--- config.mk ---
export PLATFORM = ihp-sg13g2
export DESIGN_NAME = control_unit
export DESIGN_NICKNAME = d
export VERILOG_FILES = /design/src/rtl/cpu_ctrl_pkg.sv /design/src/rtl/instr_class_decode.sv /design/src/rtl/control_unit.sv
export SDC_FILE = /design/constraint.sdc
export NUM_CORES = 1
export LEC_CHECK = 0
export ABC_AREA = 1
export BUFFER_PORTS_ARGS = -buffer_cell sg13g2_buf_2
export CAP_MARGIN = 20
export CELL_PAD_IN_SITES_DETAIL_PLACEMENT = 1
export CELL_PAD_IN_SITES_GLOBAL_PLACEMENT = 1
export CORE_ASPECT_RATIO = 1.2
export CORE_UTILIZATION = 33
export DETAILED_ROUTE_END_ITERATION = 6
export GPL_ROUTABILITY_DRIVEN = 0
export PLACE_DENSITY_LB_ADDON = 0.1
export SETUP_SLACK_MARGIN = 0.3
export SYNTH_ARGS = -nofsm -noshare
export SYNTH_HDL_FRONTEND = slang
export SYNTH_SLANG_ARGS = --single-unit
--- constraint.sdc ---
create_clock -name clk -period 1.4 [get_ports clk]
set_input_delay 0.07 -clock clk [delete_from_list [all_inputs] [get_ports clk]]
set_output_delay 0.07 -clock clk [all_outputs]
set_load 0.01 [all_outputs]
--- src/rtl/cpu_ctrl_pkg.sv ---
// Shared opcode, ALU-select, state and class definitions for the
// hardwired control sequencer.
package cpu_ctrl_pkg;

    localparam logic [4:0] OP_LD   = 5'b00000;
    localparam logic [4:0] OP_LDI  = 5'b00001;
    localparam logic [4:0] OP_ST   = 5'b00010;
    localparam logic [4:0] OP_ADD  = 5'b00011;
    localparam logic [4:0] OP_SUB  = 5'b00100;
    localparam logic [4:0] OP_AND  = 5'b00101;
    localparam logic [4:0] OP_OR   = 5'b00110;
    localparam logic [4:0] OP_ADDI = 5'b01011;
    localparam logic [4:0] OP_BR   = 5'b10010;
    localparam logic [4:0] OP_JR   = 5'b10011;
    localparam logic [4:0] OP_JAL  = 5'b10100;
    localparam logic [4:0] OP_IN   = 5'b10101;
    localparam logic [4:0] OP_MFHI = 5'b10111;
    localparam logic [4:0] OP_MFLO = 5'b11000;
    localparam logic [4:0] OP_NOP  = 5'b11010;
    localparam logic [4:0] OP_HALT = 5'b11011;

    localparam logic [4:0] ALU_ADD = 5'b00011;
    localparam logic [4:0] ALU_SUB = 5'b00100;
    localparam logic [4:0] ALU_AND = 5'b00101;
    localparam logic [4:0] ALU_OR  = 5'b00110;

    typedef enum logic [3:0] {
        S_RESET, S_T0, S_T1, S_T2, S_T3,
        S_T4, S_T5, S_T6, S_T7, S_HALT
    } state_t;

    typedef enum logic [3:0] {
        C_ALU, C_IMM, C_LD, C_ST, C_BR, C_JR,
        C_JAL, C_MOVE, C_IN, C_NOP, C_HALT
    } cls_t;

    function automatic logic [4:0] alu_sel(input logic [4:0] op);
        case (op)
            OP_SUB:  alu_sel = ALU_SUB;
            OP_AND:  alu_sel = ALU_AND;
            OP_OR:   alu_sel = ALU_OR;
            default: alu_sel = ALU_ADD;
        endcase
    endfunction

    // Final state of each class; nop/halt end at the last fetch state.
    function automatic state_t last_state(input cls_t c);
        case (c)
            C_ALU, C_IMM:        last_state = S_T5;
            C_LD, C_ST:          last_state = S_T7;
            C_BR:                last_state = S_T6;
            C_JAL:               last_state = S_T4;
            C_JR, C_MOVE, C_IN:  last_state = S_T3;
            default:             last_state = S_T2;
        endcase
    endfunction

endpackage

--- src/rtl/instr_class_decode.sv ---
// Combinational opcode-to-class map; undefined opcodes behave as nop.
module instr_class_decode
    import cpu_ctrl_pkg::*;
(
    input  logic [4:0] i_opcode,
    output cls_t       o_cls
);

    always_comb begin
        case (i_opcode)
            OP_ADD, OP_SUB, OP_AND, OP_OR: o_cls = C_ALU;
            OP_ADDI, OP_LDI:               o_cls = C_IMM;
            OP_LD:                         o_cls = C_LD;
            OP_ST:                         o_cls = C_ST;
            OP_BR:                         o_cls = C_BR;
            OP_JR:                         o_cls = C_JR;
            OP_JAL:                        o_cls = C_JAL;
            OP_MFHI, OP_MFLO:              o_cls = C_MOVE;
            OP_IN:                         o_cls = C_IN;
            OP_HALT:                       o_cls = C_HALT;
            default:                       o_cls = C_NOP;
        endcase
    end

endmodule

--- src/rtl/control_unit.sv ---
// Hardwired fetch/execute sequencer driving the single-bus datapath
// strobes as Moore outputs of the state register.
module control_unit
    import cpu_ctrl_pkg::*;
#(
    parameter int LINK_REG = 8
) (
    input  logic        clk,
    input  logic        clr,
    input  logic [31:0] IR,
    input  logic        CON_ff,
    input  logic        stop,
    output logic        run,
    output logic        R_out, HI_out, LO_out, Zhi_out, Zlo_out,
    output logic        PC_out, MDR_out, MAR_out, In_out, C_out,
    output logic        Rin, MARin, Zlowin, PCin, MDRin, IRin, Yin, CONin,
    output logic        IncPC, Read, Write, Gra, Grb, Grc, BAout,
    output logic [4:0]  op_sel,
    output logic [15:0] R_rd
);

    state_t     r_state;
    cls_t       r_cls;
    logic [4:0] r_op;
    cls_t       w_cls;
    logic       w_unused_ir;

    assign w_unused_ir = ^IR[26:0];

    instr_class_decode u_dec (
        .i_opcode (IR[31:27]),
        .o_cls    (w_cls)
    );

    always_ff @(posedge clk) begin
        if (clr) begin
            r_state <= S_RESET;
            r_cls   <= C_NOP;
            r_op    <= '0;
        end else begin
            case (r_state)
                S_RESET: r_state <= S_T0;
                S_T0:    r_state <= S_T1;
                S_T1:    r_state <= S_T2;
                S_T2: begin
                    r_cls <= w_cls;
                    r_op  <= IR[31:27];
                    if (w_cls == C_HALT)
                        r_state <= S_HALT;
                    else if (w_cls == C_NOP)
                        r_state <= stop ? S_HALT : S_T0;
                    else
                        r_state <= S_T3;
                end
                S_HALT:  r_state <= S_HALT;
                default: begin
                    if (r_state == last_state(r_cls))
                        r_state <= stop ? S_HALT : S_T0;
                    else
                        r_state <= state_t'(r_state + 4'd1);
                end
            endcase
        end
    end

    always_comb begin
        {R_out, HI_out, LO_out, Zhi_out, Zlo_out} = '0;
        {PC_out, MDR_out, MAR_out, In_out, C_out} = '0;
        {Rin, MARin, Zlowin, PCin, MDRin, IRin, Yin, CONin} = '0;
        {IncPC, Read, Write, Gra, Grb, Grc, BAout} = '0;
        op_sel = '0;
        R_rd   = '0;
        run    = (r_state != S_RESET) && (r_state != S_HALT);
        case (r_state)
            S_T0: {PC_out, MARin, IncPC, Zlowin} = '1;
            S_T1: {Zlo_out, PCin, Read, MDRin} = '1;
            S_T2: {MDR_out, IRin} = '1;
            S_T3: begin
                case (r_cls)
                    C_ALU: {Grb, R_out, Yin} = '1;
                    C_IMM: begin
                        {Grb, Yin} = '1;
                        if (r_op == OP_LDI) BAout = 1'b1;
                        else                R_out = 1'b1;
                    end
                    C_LD, C_ST: {Grb, BAout, Yin} = '1;
                    C_BR:  {Gra, R_out, CONin} = '1;
                    C_JR:  {Gra, R_out, PCin} = '1;
                    C_JAL: begin
                        {PC_out, Rin} = '1;
                        R_rd = 16'd1 << LINK_REG;
                    end
                    C_MOVE: begin
                        {Gra, Rin} = '1;
                        if (r_op == OP_MFHI) HI_out = 1'b1;
                        else                 LO_out = 1'b1;
                    end
                    C_IN:  {In_out, Gra, Rin} = '1;
                    default: ;
                endcase
            end
            S_T4: begin
                case (r_cls)
                    C_ALU: begin
                        {Grc, R_out, Zlowin} = '1;
                        op_sel = alu_sel(r_op);
                    end
                    C_IMM, C_LD, C_ST: begin
                        {C_out, Zlowin} = '1;
                        op_sel = ALU_ADD;
                    end
                    C_BR:  {PC_out, Yin} = '1;
                    C_JAL: {Gra, R_out, PCin} = '1;
                    default: ;
                endcase
            end
            S_T5: begin
                case (r_cls)
                    C_ALU, C_IMM: {Zlo_out, Gra, Rin} = '1;
                    C_LD, C_ST:   {Zlo_out, MARin} = '1;
                    C_BR: begin
                        {C_out, Zlowin} = '1;
                        op_sel = ALU_ADD;
                    end
                    default: ;
                endcase
            end
            S_T6: begin
                case (r_cls)
                    C_LD: {Read, MDRin} = '1;
                    C_ST: {Gra, R_out, MDRin} = '1;
                    C_BR: begin
                        Zlo_out = 1'b1;
                        PCin    = CON_ff;
                    end
                    default: ;
                endcase
            end
            S_T7: begin
                case (r_cls)
                    C_LD: {MDR_out, Gra, Rin} = '1;
                    C_ST: Write = 1'b1;
                    default: ;
                endcase
            end
            default: ;
        endcase
    end

endmodule

==> results of run 1 <==
[final cells by class]
type                       instances  area [um2]
sequential                        17         846
clock buffer                       5        72.6
inverter                          44         274
timing repair buffer              77         709
fill                             635        3940
clock inverter                     3        16.3
tie                               36         261
multi-input combinational        166        1640
[per-stage QoR]
| step | utilization | hold WS, ns | power [W] |
|---|---|---|---|
| after floorplan | - | 0.123 | 0.00124 |
| after global placement | 0.407 | 0.268 | 0.00146 |
| after detailed placement | 0.407 | 0.273 | 0.00146 |
| after CTS | 0.457 | 0.0744 | 0.00180 |
| after global routing | 0.492 | 0.0798 | 0.00205 |
| final | 0.492 | 0.0848 | 0.00193 |
[how the worst min path moves through the flow]
stage | slack [ns] | cells past startpoint | to
6_report | 0.08 | 2 | r_state[3]
5_1_grt | 0.08 | 2 | r_state[0]
3_5_place_dp | 0.27 | 2 | r_state[3]
3_3_place_gp | 0.27 | 2 | r_state[2]
4_1_cts | 0.07 | 2 | r_state[3]
2_1_floorplan | 0.12 | 1 | r_state[0]
[power by group]
part / internal, W / switching [W] / total (W)
Combinational: 0.000323 / 0.000482 / 0.000804
Clock: 0.000137 / 0.000117 / 0.000255
Sequential: 0.000804 / 0.0000646 / 0.000868
Total: 0.00126 / 0.000664 / 0.00193
[worst max-delay path, cell delays in order, from the launching register on]
cell and delay [ns]:
dfrbpq_2 0.20, buf_2 0.09, nor2_2 0.08, inv_2 0.05
nor2_2 0.09, buf_2 0.12, buf_8 0.07, o21ai_1 0.07
a21oi_2 0.09, nand3_1 0.12, nand2_1 0.07, nand2_1 0.05
[cells by family after synthesis]
family,synth area share
AND/OR/NAND/NOR,0.374
buffers and inverters,0.144
AO/OA/AOI/OAI,0.134
flip-flops,0.310
XOR/XNOR,0.0324
other,0.00540
[cells in the mapped netlist]
cell      instances  area, um2
nand2_1          45        327
inv_1            42        229
nor2_1           27        196
a21oi_1          21        191
buf_1            20        145
dfrbpq_1         17        833
o21ai_1          16        145
nor3_1           13        118
nand3_1          11       99.8
nand2b_1          6       54.4
nor4_1            5       54.4
nand4_1           3       32.7
nor2_2            3       32.7
nor2b_1           3       27.2
xnor2_1           3       43.5
xor2_1            3       43.5
inv_2             2       14.5
nand3b_1          2       25.4
a21o_1            1       12.7
a22oi_1           1       10.8
and3_1            1       12.7
nand2_2           1       10.9
nor3_2            1       16.3
tiehi             1       7.26
tielo             1       7.26
[routing by layer]
layer / vias to the layer above / track usage / wire length (um)
Metal1: 950 / - / -
Metal2: 841 / 0.179 / 4580
Metal3: 32 / 0.0873 / 3000
Metal4: 0 / 0 / 137
Metal5: - / 0 / 0
[repair_timing]
item / in CTS / in global routing
gates resized for setup: 39 / 36
setup buffers: 20 / 16
pin swaps: 18 / 17
setup endpoints to repair: 39 / 43
==> flow_summary.json, run 1 <==
{
  "outcome": "completed",
  "drtIter0Drc": 102,
  "synth_warnings": 1,
  "die_y_um": 134,
  "die_w_um": 117,
  "ys_seq_area_frac": 0.310,
  "grt_usage": 0.0633,
  "detail-route-antenna-nets": 0,
  "clk_latency_ns": 0.18,
  "fin_crit_ns": 1.21,
  "firstDrtPassIters": 4,
  "dp.cells": 304,
  "end_kind": "flop",
  "taps": 0,
  "holdCritStartpoint": "clr",
  "r2r_slack_ns": 0.19,
  "hold_viol": 0,
  "hp-class": "in2reg",
  "layout_common_cells": "buf_2 (44), nand2_1 (39), inv_1 (30)",
  "fin_ws_ns": 0.188,
  "antenna_found_initial": 0,
  "drc_errors": 0,
  "clockBufferDepth": 2,
  "r2r_cells": 11,
  "grt_max_degree": 9,
  "cts_tree": "done",
  "dp_hpwl_um": 5630,
  "power_density_nw_per_um2": 505,
  "cp_data_arrival_time_ns": 1.28,
  "cts_sinks": 17,
  "grt_first_pass_wirelength_um": 11300,
  "nets": 383,
  "setup_viol": 0,
  "postCtsHoldBufs": 0,
  "routedWlPerCell_um": 22.2,
  "slew-limit-headroom": 0.908,
  "h-tree-depth": 2,
  "grt_pass1_vias": 1852,
  "layout_commonest_cell": "buf_2",
  "rsz0062_at_grt": "true",
  "place_ws_ns": 0.132,
  "critPathLaunch": "r_state[3]",
  "max_slew.worst_pin.slew_ns": 0.231,
  "rows": 25,
  "fmax_mhz": 825,
  "syn_area_um2": 2690,
  "maxCapViolCount": 0,
  "synthCells": 249,
  "drive_above_1_share": 0.342,
  "cp_max_fo": 3,
  "drv_fanout": 0,
  "power.leakage_nw": 223,
  "antenna_cells": 0,
  "cts_buffers": 5,
  "pin_count": 83,
  "cts-root-buf": "buf_4",
  "path_clk_slew_ns": 0.04,
  "fin_crit_sh": 0.866,
  "final-instance-count-excl-fill": 348,
  "place_area_um2": 3150,
  "ys_types": 25,
  "drt-vias-per-instance": 5.24,
  "syn2layout_area_growth_pct": 42.0,
  "wirelength_um": 7710,
  "finClkSkew_ns": 0.00516,
  "grt_overflow": 0,
  "rr_startpoint": "r_state[3]",
  "final_area_um2": 3820,
  "io_buffers": 36,
  "peakVddDrop_v": 0.00357,
  "die_area_um2": 15700,
  "critPathKind": "reg2reg",
  "dr_total_vias": 1823,
  "drv_slew": 0,
  "start_util": 0.347,
  "core_area_um2": 7760,
  "synth-seq-cells": 17,
  "worst_setup_path_start_kind": "flop",
  "setup_tns_ns": 0,
  "cp.required_ns": 1.47,
  "syn_avg_cell_area_um2": 10.8
}
No activity file was read; power rests on OpenSTA's default activity.
==> run 2, diff against run 1 <==
--- a/config.mk
+++ b/config.mk
@@ -5,13 +5,12 @@
 export SDC_FILE = /design/constraint.sdc
 export NUM_CORES = 1
 export LEC_CHECK = 0
-export ABC_AREA = 1
 export BUFFER_PORTS_ARGS = -buffer_cell sg13g2_buf_2
 export CAP_MARGIN = 20
 export CELL_PAD_IN_SITES_DETAIL_PLACEMENT = 1
 export CELL_PAD_IN_SITES_GLOBAL_PLACEMENT = 1
 export CORE_ASPECT_RATIO = 1.2
-export CORE_UTILIZATION = 33
+export CORE_UTILIZATION = 36
 export DETAILED_ROUTE_END_ITERATION = 6
 export GPL_ROUTABILITY_DRIVEN = 0
 export PLACE_DENSITY_LB_ADDON = 0.1
==> run 2 against run 1 <==
Net effect:
- wire length rose by 20%
- first-iteration DRC count rose by 13%
- area after synthesis rose by 14%
- sequential share of layout area fell by 3.5 points
- via count rose by 16%
==> flow_summary.json, run 2 <==
{
  "grt_use_metal2": 0.197,
  "yosys-top-cells-count": "buf_1 (29), nor2_1 (23), o21ai_1 (23), nand2_1 (21)",
  "busiest_layer": "Metal2",
  "ys_seq_area_frac": 0.271,
  "power_density_nw_per_um2": 297,
  "power.leakage_nw": 215,
  "grt_overflow": 0,
  "peakVddDrop_v": 0.00234,
  "dp_hpwl_um": 6220,
  "core_area_um2": 8260,
  "nets": 424,
  "worst_setup_path_start_kind": "flop",
  "synthCells": 256,
  "cts_buffers": 5,
  "layout_commonest_cell": "buf_1",
  "taps": 0,
  "final-instance-count-excl-fill": 389,
  "antenna_found_initial": 0,
  "dp.cells": 321,
  "slew-limit-headroom": 0.910,
  "yosysMostFrequentCell": "buf_1",
  "rows": 26,
  "syn_area_um2": 3070,
  "hold_viol": 0,
  "synth_largest_area_cell": "dfrbpq_1",
  "synth.area.top_cells": "dfrbpq_1 (27%), buf_1 (6.9%), o21ai_1 (6.8%)",
  "fin_crit_sh": 0.867,
  "critPathKind": "reg2out",
  "drc_errors": 0,
  "synth-seq-cells": 17,
  "synth_warnings": 1,
  "cts-root-buf": "buf_4",
  "path_clk_slew_ns": 0.04,
  "max_slew.worst_pin.slew_ns": 0.226,
  "outcome": "completed",
  "fin_crit_ns": 1.21,
  "cts_sinks": 17,
  "grtUsagemetal4": 0,
  "start_util": 0.372,
  "cp_max_fo": 5,
  "antenna_cells": 0,
  "hp-class": "in2reg",
  "die_y_um": 136,
  "pin_count": 83,
  "drv_slew": 0,
  "drtIter0Drc": 115,
  "grt_usage": 0.0697,
  "cts_tree": "done",
  "grt_max_degree": 9,
  "firstDrtPassIters": 4,
  "grt_first_pass_wirelength_um": 12900,
  "final_util": 0.549,
  "routedWlPerCell_um": 23.7,
  "finClkSkew_ns": 0.00438,
  "clk_latency_ns": 0.18,
  "multi_input_area_um2": 1990,
  "register_area_um2": 847,
  "clockBufferDepth": 2,
  "cp.required_ns": 1.33,
  "yosys_most_used_dff": "dfrbpq_1",
  "wirelength_um": 9230,
  "io_buffers": 36,
  "fillers": 638,
  "cp_data_arrival_time_ns": 1.14,
  "synth_top_area_frac": 0.271,
  "gr-usage-metal3": 0.0959,
  "setup_tns_ns": 0,
  "drv_fanout": 0,
  "fmax_mhz": 824,
  "setup_viol": 0,
  "finalPower_w": 0.00135,
  "ys_types": 35,
  "hold_ws_ns": 0.0585,
  "drive_above_1_share": 0.308,
  "syn_avg_cell_area_um2": 12.0,
  "layout_common_cells": "buf_1 (63), buf_2 (53), o21ai_1 (23)",
  "rsz0062_at_grt": "true",
  "end_kind": "output pin",
  "dr_total_vias": 2118,
  "maxCapViolCount": 0,
  "die_area_um2": 16300,
  "grt_pass1_vias": 2038,
  "die_w_um": 119,
  "h-tree-depth": 2,
  "detail-route-antenna-nets": 0,
  "drt-vias-per-instance": 5.44,
  "syn2layout_area_growth_pct": 47.5
}
run 2: changes by cell type after synthesis, moves of 4 or more:
cell and change:
a21o_1 +5, a21oi_1 -4, a22oi_1 +5, and2_1 +7
buf_1 +9, inv_1 -29, nand2_1 -24, nor2_1 -4
nor2b_1 +10, o21ai_1 +7, or2_1 +7
run 2: what timing repair did:
item                                    4_1_cts  5_1_grt
pin swaps                                    15       25
endpoints found under the setup margin       34       35
endpoints found under the hold margin         0        0
setup buffers                                35       25
hold buffers                                  0        0
gates resized for setup                      51       36
run 2: final cells by class:
class                   instances  share of cell area
flip-flops and latches         17               0.187
multi-input cells             188               0.440
inverters                      14              0.0224
tie cells                      36              0.0576
clock buffers                   5              0.0160
clock inverters                 3             0.00360
repair buffers                126               0.273
run 2: cells by family after synthesis:
group | count (synthesis) | share of synthesized area
buffers and inverters | 49 | 0.133
xor gates and xnor gates | 9 | 0.0425
and+or+nand+nor | 121 | 0.353
AOI/OAI and AO/OA | 55 | 0.178
DFF | 17 | 0.271
other | 2 | 0.00473
muxes | 3 | 0.0177
run 2: path summary, 6_finish.rpt:
path                    from          to  slack, ns  cells after the start
hold / removal           clr  r_state[0]       0.06                      2
setup reg to reg  r_state[2]  r_state[2]       0.20                      9
hold reg to reg      r_op[3]     r_op[3]       0.32                      2
setup / recovery  r_state[0]         Grc       0.19                      8
run 2: metrics by stage:
step	instance area, um2	setup WS (ns)
after floorplan	3320	0.273
after global placement	3540	0.129
after detailed placement	3540	0.114
after CTS	4130	0.200
after global routing	4530	0.0590
final	4530	0.186
run 2: metal layers:
metal   routed length, um  up-vias
Metal4                380        0
Metal2               5300      966
Metal3               3550       56
Metal1                  -     1096
Metal5                  0        -
run 2: critical path, cell delays in order, from the launching register on:
cell and delay [ns]:
dfrbpq_2 0.20, buf_8 0.09, buf_16 0.07, buf_16 0.06, nand4_1 0.17, buf_2 0.15
buf_2 0.09, nor2_2 0.04, buf_2 0.08
run 2: power breakdown:
group	internal, W	switching, W
clock	0.000137	0.000113
combinational	0.000184	0.000212
sequential	0.000683	0.0000178
